File: src/rtl/rr_mux4_arbiter.sv
// Round-robin arbiter for a shared 4:1 single-bit mux with a per-owner burst limit.
// The grant and selects are registered; y is the selected input qualified by valid.
module rr_mux4_arbiter #(
    parameter int unsigned HOLD_MAX = 4
) (
    input  logic       clk,
    input  logic       rst,
    input  logic [3:0] req,
    input  logic       a,
    input  logic       b,
    input  logic       c,
    input  logic       d,
    output logic [3:0] gnt,
    output logic       s1,
    output logic       s0,
    output logic       valid,
    output logic       y
);

    typedef enum logic {IDLE, GRANT} state_t;

    localparam logic [3:0] HOLD = 4'(HOLD_MAX);

    state_t     state, state_nx;
    logic [1:0] owner, owner_nx;
    logic [1:0] last, last_nx;
    logic [3:0] cnt, cnt_nx;
    logic [3:0] gnt_nx;
    logic [3:0] owner_oh;
    logic       others;
    logic [2:0] idle_pick;
    logic [2:0] sw_pick;

    // Returns {found, index}; scans from+1 .. from+4 (mod 4), optionally skipping 'from'.
    function automatic logic [2:0] pick(input logic [3:0] r, input logic [1:0] from,
                                        input logic skip_from);
        logic       found;
        logic [1:0] idx;
        logic [1:0] cand;
        found = 1'b0;
        idx   = '0;
        for (int unsigned i = 1; i <= 4; i++) begin
            cand = from + 2'(i);
            if (!found && r[cand] && !(skip_from && cand == from)) begin
                found = 1'b1;
                idx   = cand;
            end
        end
        return {found, idx};
    endfunction

    assign owner_oh  = 4'b0001 << owner;
    assign others    = |(req & ~owner_oh);
    assign idle_pick = pick(req, last, 1'b0);
    assign sw_pick   = pick(req, owner, 1'b1);

    always_comb begin
        state_nx = state;
        owner_nx = owner;
        last_nx  = last;
        cnt_nx   = cnt;
        unique case (state)
            IDLE: begin
                if (idle_pick[2]) begin
                    state_nx = GRANT;
                    owner_nx = idle_pick[1:0];
                    last_nx  = idle_pick[1:0];
                    cnt_nx   = 4'd1;
                end
            end
            GRANT: begin
                if (req[owner] && (cnt < HOLD || !others)) begin
                    if (cnt < HOLD) cnt_nx = cnt + 4'd1;
                end else if (sw_pick[2]) begin
                    owner_nx = sw_pick[1:0];
                    last_nx  = sw_pick[1:0];
                    cnt_nx   = 4'd1;
                end else begin
                    state_nx = IDLE;
                end
            end
            default: state_nx = IDLE;
        endcase
        gnt_nx = (state_nx == GRANT) ? (4'b0001 << owner_nx) : '0;
    end

    always_ff @(posedge clk or posedge rst) begin
        if (rst) begin
            state <= IDLE;
            owner <= '0;
            last  <= 2'd3;
            cnt   <= '0;
            gnt   <= '0;
            valid <= 1'b0;
        end else begin
            state <= state_nx;
            owner <= owner_nx;
            last  <= last_nx;
            cnt   <= cnt_nx;
            gnt   <= gnt_nx;
            valid <= (state_nx == GRANT);
        end
    end

    // owner only changes on a grant, so the selects hold their value through IDLE.
    assign {s1, s0} = owner;

    always_comb begin
        y = 1'b0;
        unique case ({s1, s0})
            2'b00: y = a;
            2'b01: y = b;
            2'b10: y = c;
            2'b11: y = d;
            default: y = 1'b0;
        endcase
        y = y & valid;
    end

endmodule

File: config.mk
export PLATFORM = asap7
export DESIGN_NAME = rr_mux4_arbiter
export DESIGN_NICKNAME = d
export VERILOG_FILES = /design/src/rtl/rr_mux4_arbiter.sv
export SDC_FILE = /design/constraint.sdc
export NUM_CORES = 1
export LEC_CHECK = 0
export BUFFER_PORTS_ARGS = -buffer_cell BUFx2_ASAP7_75t_R
export CAP_MARGIN = 30
export CORE_MARGIN = 2.5
export CORE_UTILIZATION = 55
export CORNER = WC
export DETAILED_ROUTE_END_ITERATION = 6
export HOLD_SLACK_MARGIN = 3.0
export PLACE_DENSITY = 0.88
export SKIP_LAST_GASP = 1
export SYNTH_ARGS = -nofsm -noshare
export SYNTH_HDL_FRONTEND = slang
export SYNTH_SLANG_ARGS = --single-unit
File: constraint.sdc
# times in ps, capacitances in fF
create_clock -name clk -period 600 [get_ports clk]
set_clock_uncertainty 15 [all_clocks]
set_input_delay 90 -clock clk [delete_from_list [all_inputs] [get_ports clk]]
set_output_delay 90 -clock clk [all_outputs]
set_load 5 [all_outputs]
After elaboration in Yosys (flattened, before gate mapping)
Index checks and enable logic that the tools add are counted.
W data, S select, Z words.
- shift operators: 2
- add/subtract/negate cells: 7
- order comparisons: 9
- reductions and logical operators: 23
- bitwise gates (word level): 4
- equality and inequality tests: 11
- muxes and demuxes: 49
- operators with widths (cell ; number):
    $mux W2 ; 13
    $lt A2 B3 Y1 const B ; 8
    $mux W4 ; 5
    $mux W1 ; 18
    $bmux W1 S2 ; 8
    $logic_and A1 B1 Y1 ; 9
    $logic_not A1 Y1 ; 9
    $add A2 B2 Y2 const B ; 4
    $pmux W2 S2 ; 2
    $pmux W4 S2 ; 1
    $shl A1 B2 Y4 const A ; 2
    $eq A2 B2 Y1 ; 3
    $reduce_and A3 Y1 ; 2
    $add A2 B1 Y2 const B ; 2
    $add A4 B1 Y4 const B ; 1
    $and A4 B4 Y4 ; 1
    $eq A2 B2 Y1 const B ; 2
    $lt A4 B3 Y1 const B ; 1
    $ne A2 B2 Y1 const B ; 2
    $not A4 Y4 ; 1
    $pmux W1 S4 ; 1
    $reduce_or A4 Y1 ; 1
    $ne A3 B1 Y1 const B ; 1
    $ne A3 B3 Y1 const B ; 1
    7 further kinds ; 7
- flip-flop bits (word level): 13
- output and inout bits: 8
- logic and storage cells: 110
- input bits: 10

Depth between registers and ports, before layout
Gate-level depths: netlist (run 1).
- depth after elaboration: 18
- depth in mapped cells: 11
- mapped depth without buffers: 10

Least setup slack after synthesis (run 1)
No wires, ideal clock.
- kind: reg2reg
- from: register owner[1]
- to: register gnt[2]
- period minus slack after synthesis: 521.7 ps
- arrival: 473.6 ps
- library setup time: 33.1 ps
- buffers on the path: 0
- path slack: 78.3 ps
- cell stages (with the launch flop): 11
- data required time: 551.9 ps
- cell sequence: DFFASRHQNx1 INVx2 OR5x1 OA21x2 NAND2x2 AND2x4 INVx6 AND2x4 AO221x2 INVx5 AND2x4
- elaborated cells on any way between the ends: 46
- those cells by class: 3 x add/sub; 3 x eq/ne; 2 x shift; 22 x mux; 2 x bitwise; 14 x reduce/logical
- RTL lines (element ; line ; text):
    from (decl) ; 25 ; logic [1:0] owner, owner_nx;
    from (signal assigned) ; 97 ; owner <= owner_nx;
    $add A2 B1 Y2 ; 43 ; cand = from + 2'(i);
    $bmux W1 S2 / $eq A2 B2 Y1 (equally long branches) ; 44 ; if (!found && r[cand] && !(skip_from && cand == from)) begin
    $mux W1 (not written as such) / $logic_not A1 Y1 (equally long branches) ; 44 ;
    $logic_and A1 B1 Y1 ; 44 ;
    $mux W1 ; 44 ;
    $logic_not A1 Y1 ; 44 ;
    $logic_and A1 B1 Y1 (2 in a row) ; 44 ;
    $mux W1 ; 44 ;
    $logic_not A1 Y1 ; 44 ;
    $logic_and A1 B1 Y1 (2 in a row) ; 44 ;
    $mux W1 ; 44 ;
    $mux W1 ; 74 ; end else if (sw_pick[2]) begin
    $mux W1 (*) ; 72 ; if (req[owner] && (cnt < HOLD || !others)) begin
    $pmux W1 S2 (*) ; 62 ; unique case (state)
    via state_nx ; 24 ; state_t state, state_nx;
    $mux W4 (*) ; 84 ; gnt_nx = (state_nx == GRANT) ? (4'b0001 << owner_nx) : '0;
    via gnt_nx[2] ; 28 ; logic [3:0] gnt_nx;
    to (signal assigned) ; 100 ; gnt <= gnt_nx;
    to (decl) ; 13 ; output logic [3:0] gnt,
Mark *: on every way through the listed nets, which the timed path passes. The rest lies on a longest branch. The select of a mux whose other input is x is not followed.
A chain may end at the register's enable or synchronous reset.

Worst setup path after layout (run 1)
Same ends and word-level chain as after synthesis.

==> impl_metrics.yaml, run 1 <==
timing:
  period_minus_slack_ps: 556
  rsz0062_at_grt: "no"
  max_slew_margin_pct: 46.7
  final_max_slew_viol_count: 0
  setup_tns_ps: 0
  worst_slew_pin_slew_ps: 171
  clock.fmax_ghz: 1.80
  hold_viol: 0
  finalSetupViolations: 0
  finalCritPeriodShare_pct: 92.7
yosys:
  syn_area_um2: 15.3
  synth_ff_type: "DFFASRHQNx1"
  syn_area_per_cell_um2: 0.126
  synth_xor_area_share_pct: 0
  ys_types: 33
  synth_compound_area_share_pct: 31.5
  synth-simple-area-share_pct: 25.2
  syn_inst: 121
  synth_comb_area_leader: "compound AO/OA/AOI/OAI gates"
  synth_fa_ha_area_share_pct: 0
  ys_seq_area_share_pct: 32.3
  async_flop_share_pct: 100
  yosys_warnings: 1
  ys_top_cells_by_area: "DFFASRHQNx1, OA21x2, OR3x1, AO21x1, INVx1"
  synth_top_area_share_pct: 32.3
  synth_seq_cells: 13
  synth_top_cell_by_area: "DFFASRHQNx1"
layout:
  fillers: 139
  finalInstanceArea_um2: 17.8
  area_growth_pct: 16.7
  layout_commonest_cell: "BUFx2"
  nets: 159
  fin_util_pct: 70.7
  diodes: 0
  final_cell_mix: "BUFx2, INVx1, DFFASRHQNx1, TIEHIx1, OR3x1"
  layout-drive-gt1-share_pct: 40.5
global_route:
  grt_use_m3_pct: 7.27
  grt_busiest_layer: "M3"
  grtUsagem4_pct: 1.55
  grt_pass1_vias: 1066
  grt_pass1_wl_um: 493
  grt_usage_pct: 3.56
  grt.overflow.total: 0
  grt_max_degree: 14
  m2_usage_pct: 6.91
floorplanning:
  ios: 18
  die_w_um: 10.3
  initial_utilization_pct: 60.6
  core_um2: 25.2
  core.rowCount: 18
  dieArea_um2: 105
  die_h_um: 10.3
placed_design:
  place.gp.congestion: 0.480
  hpwl_um: 258
  placed_area_um2: 17.5
  numPortBuffers: 17
critical_path:
  slowest_stage: "DFFASRHQNx1"
  critPathLaunchType: "flip-flop"
  required_ps: 620
  crit_arrival_ps: 576
  worst-path-buf-inv: 3
  worstSetupStartpoint: "owner[1]"
  crit_chain: "INVx2 > OR5x1 > OA21x2 > NAND2x2 > AND2x4 > INVx6 > AND2x4 > AO221x2 > INVx5 > AND2x4"
  cpMostUsedCell: "AND2x4"
  regToRegStartpoint: "owner[1]"
  critPathTopFamily: "simple AND/OR/NAND/NOR gates"
  critPathMaxStageDelay_ps: 129
  crit_fanout: 9
  end_kind: "flip-flop"
  path_class: "flip-flop to flip-flop"
clock_tree:
  cts_sinks: 13
  cts_setup_buffers: 0
  clk_pin_slew_ps: 33
  htreeDepth: 1
  cts_buffers: 3
  cts_hold_buf: 0
  clk_latency_ps: 60
  cts_tree: "built"
  cts.path.max_buffers: 2
  post_cts_resize_count: 0
  cts-root-buf: "BUFx2"
detailed_routing:
  route.detailed.drc: 0
  final_antenna_net_count: 0
  wire_per_inst_um: 1.70
  wirelength_um: 312
  vias: 1182
  viasPerCell: 6.42
  first_pass_iters: 2
  drt_iter0_drc: 22
status:
  status: "finished clean"
pwr:
  vdd_drop_max_uv: 4770
  power_density_nw_per_um2: 9270
  p_total_uw: 165
  leakage_uw: 0.167
job:
  max_cap_viol_count: 0
worst_hold_path:
  hp-class: "input port to async pin"
## cell families after synthesis
logic type,Yosys count
buffers and inverters,26
other,1
AND/OR/NAND/NOR,40
AO/OA/AOI/OAI,41
flip-flops,13
## area by class of cell
| type | count | area (um^2) | share of cell area [%] |
|---|---|---|---|
| well taps | 36 | 1.05 | 5.89 |
| flip-flops and latches | 13 | 4.93 | 27.7 |
| inverters | 19 | 1.01 | 5.65 |
| tie cells | 13 | 0.569 | 3.19 |
| clock buffers | 4 | 0.292 | 1.64 |
| repair buffers | 18 | 1.31 | 7.36 |
| multi-input cells | 81 | 8.66 | 48.6 |
## worst register-to-register path, delay by kind of cell, from the launching register on
family,cells,stage delay [ps]
buf+inv,3,85
compound gates,2,107
flops,1,129
simple gates,5,195
## stage by stage
step,hold WS [ps],instances,setup slack [ps]
4_1_cts,50.5,184,48.1
5_1_grt,51.5,184,33.1
2_1_floorplan,70.0,133,78.3
3_3_place_gp,72.4,180,61.3
6_report,50.0,184,43.9
3_5_place_dp,73.3,180,52.8
## final timing paths
path,end,slack [ps],depth (start not counted)
setup / recovery,gnt[2],44,10
hold / removal,cnt[1],50,2
min in group clk,cnt[2],71,1
setup reg to reg,gnt[2],44,10
max in group asynchronous,last[0],436,2
hold reg to reg,cnt[2],71,1
## registers in the layout, summed over array words and instances (netlist names)
signal	count
gnt	4
owner	2
last	2
cnt	4
state	1
## layer usage
metal,wire [um],up-vias
M6,0,0
M7,0,-
M5,20,0
M3,161,84
M1,-,457
M2,101,622
M4,29,19
## power breakdown
part | internal, uW | switching [uW]
clock network | 5.25 | 5.88
logic | 52.6 | 59.5
registers | 31.4 | 10.5
total | 89.2 | 75.8
## cell usage after synthesis (2+ instances only)
cell	number
OA22x2	4
INVx1	15
DFFASRHQNx1	13
AO221x1	2
AND2x4	3
OR3x1	10
NAND2x1	5
AOI21x1	4
BUFx3	3
NOR2x1	7
OR2x2	2
OA211x2	5
AO32x1	2
BUFx2	3
AO21x1	9
OA21x2	9
AND2x2	7
OAI21x1	3
Power figures use the tool's default switching activity.
==> run 2: changes to the inputs <==
- GPL_TIMING_DRIVEN: unset -> 0
==> run 2 against run 1 <==
Effect of this change: non-clock buffer count rose by 2; combinational power rose by 5%; register-to-register slack improved by 8 ps; wire length down 2.2%; sequential cell count did not move; final cell count up 1.1%; via count rose by 2.1%; cell area grew 1.5%; highest routed layer unchanged.
==> impl_metrics.yaml, run 2 (synthesis results as in run 1) <==
floorplanning:
  die_w_um: 10.3
  core_um2: 25.2
  core.rowCount: 18
  initial_utilization_pct: 60.6
  dieArea_um2: 105
  die_h_um: 10.3
  ios: 18
critical_path:
  end_kind: "flip-flop"
  slowest_stage: "DFFASRHQNx1"
  crit_cells: 10
  worstSetupStartpoint: "owner[1]"
  critPathTopFamily: "simple AND/OR/NAND/NOR gates"
  worst-path-buf-inv: 3
  crit_arrival_ps: 569
  critPathLaunchType: "flip-flop"
  crit_fanout: 10
  path_class: "flip-flop to flip-flop"
  critPathMaxStageDelay_ps: 119
  crit_chain: "BUFx6f > OR3x1 > OR3x1 > NAND2x2 > AND2x4 > INVx6 > AND2x4 > AO221x2 > INVx5 > AND2x4"
  r2r_cells: 10
  regToRegStartpoint: "owner[1]"
  cpMostUsedCell: "AND2x4"
  r2r-end: "gnt[2]"
  rrSetupSlack_ps: 52
  required_ps: 621
global_route:
  grt.overflow.total: 0
  grt_pass1_vias: 1098
  grt_max_degree: 14
  grt_usage_pct: 3.46
  grt_pass1_wl_um: 502
layout:
  fillers: 145
  layout_commonest_cell: "BUFx2"
  layout-drive-gt1-share_pct: 41.3
  nets: 161
  reg.largest.list: "cnt (4), gnt (4)"
  diodes: 0
  final_cell_mix: "BUFx2, INVx1, DFFASRHQNx1, TIEHIx1, OR3x1"
  area_growth_pct: 18.4
timing:
  final_max_slew_viol_count: 0
  setup_tns_ps: 0
  clock.fmax_ghz: 1.83
  finalSetupViolations: 0
  hold_ws_ps: 50.1
  period_minus_slack_ps: 548
  finalCritPeriodShare_pct: 91.3
  worst_slew_pin_slew_ps: 174
  rsz0062_at_grt: "no"
  hold_viol: 0
  max_slew_margin_pct: 45.5
clock_tree:
  clk_latency_ps: 61
  cts_hold_buf: 0
  htreeDepth: 1
  post_cts_resize_count: 0
  cts-root-buf: "BUFx2"
  cts_tree: "built"
  cts_setup_buffers: 0
  clk_pin_slew_ps: 34
  cts.path.max_buffers: 2
  cts_buffers: 3
  cts_sinks: 13
detailed_routing:
  final_antenna_net_count: 0
  first_pass_iters: 4
  drt_iter0_drc: 19
  vias: 1207
  viasPerCell: 6.49
  wirelength_um: 305
  wire_per_inst_um: 1.64
  route.detailed.drc: 0
placed_design:
  hpwl_um: 249
  numPortBuffers: 13
  place.gp.congestion: 0.476
pwr:
  vdd_drop_max_uv: 5450
  leakage_uw: 0.173
  power_density_nw_per_um2: 9270
status:
  status: "finished clean"
job:
  max_cap_viol_count: 0
worst_hold_path:
  hp-class: "input port to async pin"
-- run 2: cell types whose count changed in the layout (fill, tap and decap cells not counted) --
cell    previous run  this run
BUFx3              0         3
BUFx6f             0         1
BUFx2             22        20
-- run 2: per-layer routing --
metal | track usage [%] | routed length [um] | vias to the layer above
M1 | - | - | 461
M2 | 6.78 | 99 | 637
M3 | 6.74 | 153 | 89
M4 | 1.22 | 26 | 20
M5 | 2.13 | 26 | 0
M6 | 0 | 0 | 0
M7 | 0 | 0 | -
-- run 2: metrics by stage --
| step | setup slack [ps] | total power, uW | instance area [um^2] | cells | util [%] |
|---|---|---|---|---|---|
| final | 52.3 | 168 | 18.1 | 186 | 71.8 |
| after global routing | 42.0 | 175 | 18.1 | 186 | 71.8 |
| after CTS | 54.1 | 168 | 18.1 | 186 | 71.8 |
| after detailed placement | 58.4 | 157 | 17.8 | 182 | 70.6 |
| after global placement | 61.4 | 155 | 17.8 | 182 | 70.6 |
| after floorplan | 78.3 | 141 | 15.8 | 133 | - |
-- run 2: how the worst max path moves through the flow --
| stage | end | slack, ps |
|---|---|---|
| floorplan | gnt[2] | 78 |
| global placement | gnt[2] | 61 |
| detailed placement | gnt[2] | 58 |
| CTS | gnt[2] | 54 |
| global route | gnt[2] | 42 |
| finish | gnt[2] | 52 |
-- run 2: report_power, final --
| part | switching, uW | internal, uW | leakage [uW] |
|---|---|---|---|
| clock | 6.00 | 5.25 | 0.00377 |
| combinational | 61.8 | 55.6 | 0.138 |
| sequential | 7.45 | 31.4 | 0.0303 |
| total | 75.2 | 92.2 | 0.173 |
-- run 2: area by class of cell --
class	count	area [um^2]	area share, %
tie cells	13	0.569	3.15
inverters	19	1.01	5.56
multi-input cells	81	8.66	47.9
flip-flops and latches	13	4.93	27.3
clock buffers	4	0.292	1.61
repair buffers	13	0.948	5.24
plain buffers	7	0.627	3.47
well taps	36	1.05	5.81
==> run 3: changes to the inputs <==
- CELL_PAD_IN_SITES_DETAIL_PLACEMENT: unset -> 0
- CELL_PAD_IN_SITES_GLOBAL_PLACEMENT: unset -> 2
- CORE_UTILIZATION: 55 -> 36
- PLACE_DENSITY: 0.88 -> 0.89
==> run 3 against run 2 <==
Effect of this change: wire length increased by 2.6%; cell area increased by 1.6%; maximum frequency decreased by 0.17%; sequential power about the same; global-route usage decreased by 0.54 points; critical path depth unchanged; power decreased by 0.13%; non-clock buffer count unchanged; hold slack improved by 0.16 ps; utilization decreased by 26 points; largest cell class unchanged; largest power group unchanged.
==> impl_metrics.yaml, run 3 (synthesis results as in run 1) <==
status:
  status: "finished clean"
detailed_routing:
  first_pass_iters: 2
  wl_m2_um: 102
  dr_wl_m4_um: 24
  final_antenna_net_count: 0
  m3WireLength_um: 158
  vias: 1184
  viasPerCell: 6.04
  route.detailed.drc: 0
  wire_per_inst_um: 1.60
  drt_iter0_drc: 38
  wirelength_um: 313
timing:
  rsz0062_at_grt: "no"
  finalSetupViolations: 0
  finalCritPeriodShare_pct: 91.4
  clock.fmax_ghz: 1.82
  period_minus_slack_ps: 549
  max_slew_margin_pct: 44.2
  hold_viol: 0
  final_max_slew_viol_count: 0
  worst_slew_pin_slew_ps: 178
  setup_tns_ps: 0
floorplanning:
  initial_utilization_pct: 38.3
  ios: 18
  core_um2: 39.9
  die_w_um: 11.5
  dieArea_um2: 133
  die_h_um: 11.5
  core.rowCount: 23
critical_path:
  required_ps: 619
  rrSetupSlack_ps: 51
  crit_chain: "BUFx6f > OR3x1 > OR3x1 > NAND2x2 > AND2x4 > INVx6 > AND2x4 > AO221x2 > INVx5 > AND2x4"
  worstSetupStartpoint: "owner[1]"
  crit_fanout: 10
  slowest_stage: "DFFASRHQNx1"
  r2r-end: "gnt[2]"
  critPathMaxStageDelay_ps: 119
  end_kind: "flip-flop"
  regToRegStartpoint: "owner[1]"
  path_class: "flip-flop to flip-flop"
  critPathLaunchType: "flip-flop"
  endpoint: "gnt[2]"
  crit_arrival_ps: 568
  cpMostUsedCell: "AND2x4"
  r2r_cells: 10
layout:
  multi_input_area_um2: 8.66
  reg.largest.list: "cnt (4), gnt (4)"
  diodes: 0
  area_growth_pct: 20.3
  layout_commonest_cell: "BUFx2"
  fillers: 228
  seqCellArea_um2: 4.93
  nets: 161
  final_cell_mix: "BUFx2, INVx1, DFFASRHQNx1, TIEHIx1, OR3x1"
  layout-drive-gt1-share_pct: 41.3
pwr:
  power_density_nw_per_um2: 9110
  internal-power_uw: 92.2
  leakage_uw: 0.173
  power.share.sequential_pct: 23.2
  vdd_drop_max_uv: 1930
  combPwrFrac_pct: 69.9
  clkPwrFrac_pct: 6.9
  p_sw_uw: 75.0
  p_total_uw: 167
  sw_frac_of_total_pct: 44.8
clock_tree:
  cts_buffers: 3
  post_cts_resize_count: 0
  cts_setup_buffers: 0
  clk_pin_slew_ps: 37
  htreeDepth: 1
  cts_hold_buf: 0
  cts_sinks: 13
  cts.path.max_buffers: 2
  cts-root-buf: "BUFx2"
  clk_latency_ps: 61
  cts_tree: "built"
placed_design:
  place.gp.congestion: 0.473
  hpwl_um: 254
  numPortBuffers: 13
job:
  max_cap_viol_count: 0
global_route:
  grt_pass1_vias: 1102
  grt.overflow.total: 0
  grt_max_degree: 14
  grt_pass1_wl_um: 512
  grt_usage_pct: 2.92
worst_hold_path:
  hp-class: "input port to async pin"
==> run 3: layer usage <==
layer  part of all wire (%)  global-route usage [%]  vias up
M1                        -                       -      461
M4                      7.7                   0.892       20
M6                        0                       0        0
M2                       33                    5.69      634
M3                       50                    5.82       69
M7                        0                       0        -
M5                      8.9                    1.85        0
==> run 3: worst min path at each step <==
| stage | to | startpoint | depth (start not counted) |
|---|---|---|---|
| 4_1_cts | cnt[2] | rst | 2 |
| 6_report | cnt[3] | rst | 2 |
| 5_1_grt | cnt[3] | rst | 2 |
| 2_1_floorplan | cnt[2] | cnt[2] | 1 |
| 3_3_place_gp | cnt[2] | cnt[2] | 1 |
| 3_5_place_dp | cnt[2] | cnt[2] | 1 |
==> run 3: worst max-delay path: cells and delay by family, from the launching register on <==
family | cells | cell delay (ps)
buffers and inverters | 3 | 81
flip-flops | 1 | 119
AND/OR/NAND/NOR | 6 | 235
AO/OA/AOI/OAI | 1 | 68
==> run 3: power groups by stage <==
stage	combinational, uW	sequential [uW]	clock, uW
5_1_grt	123	39.4	12.3
4_1_cts	118	38.9	11.8
3_3_place_gp	117	39.3	0
6_report	117	38.8	11.6
2_1_floorplan	103	38.2	0
3_5_place_dp	118	39.5	0
==> run 3: layout make-up <==
type                       instances  share of cell area (%)
buffer                             7                    3.41
clock buffer                       4                    1.59
inverter                          19                    5.48
multi-input combinational         81                    47.1
sequential                        13                    26.8
tap                               46                    7.30
tie                               13                    3.10
timing repair buffer              13                    5.16
==> run 3: metrics by stage <==
stage	hold slack, ps	cells	setup slack [ps]	util, %	area (um^2)
2_1_floorplan	70.0	133	78.3	-	15.8
3_3_place_gp	73.3	192	57.4	45.3	18.1
3_5_place_dp	75.0	192	57.4	45.3	18.1
4_1_cts	49.3	196	49.7	46.0	18.4
5_1_grt	52.3	196	39.8	46.0	18.4
6_report	50.2	196	51.4	46.0	18.4
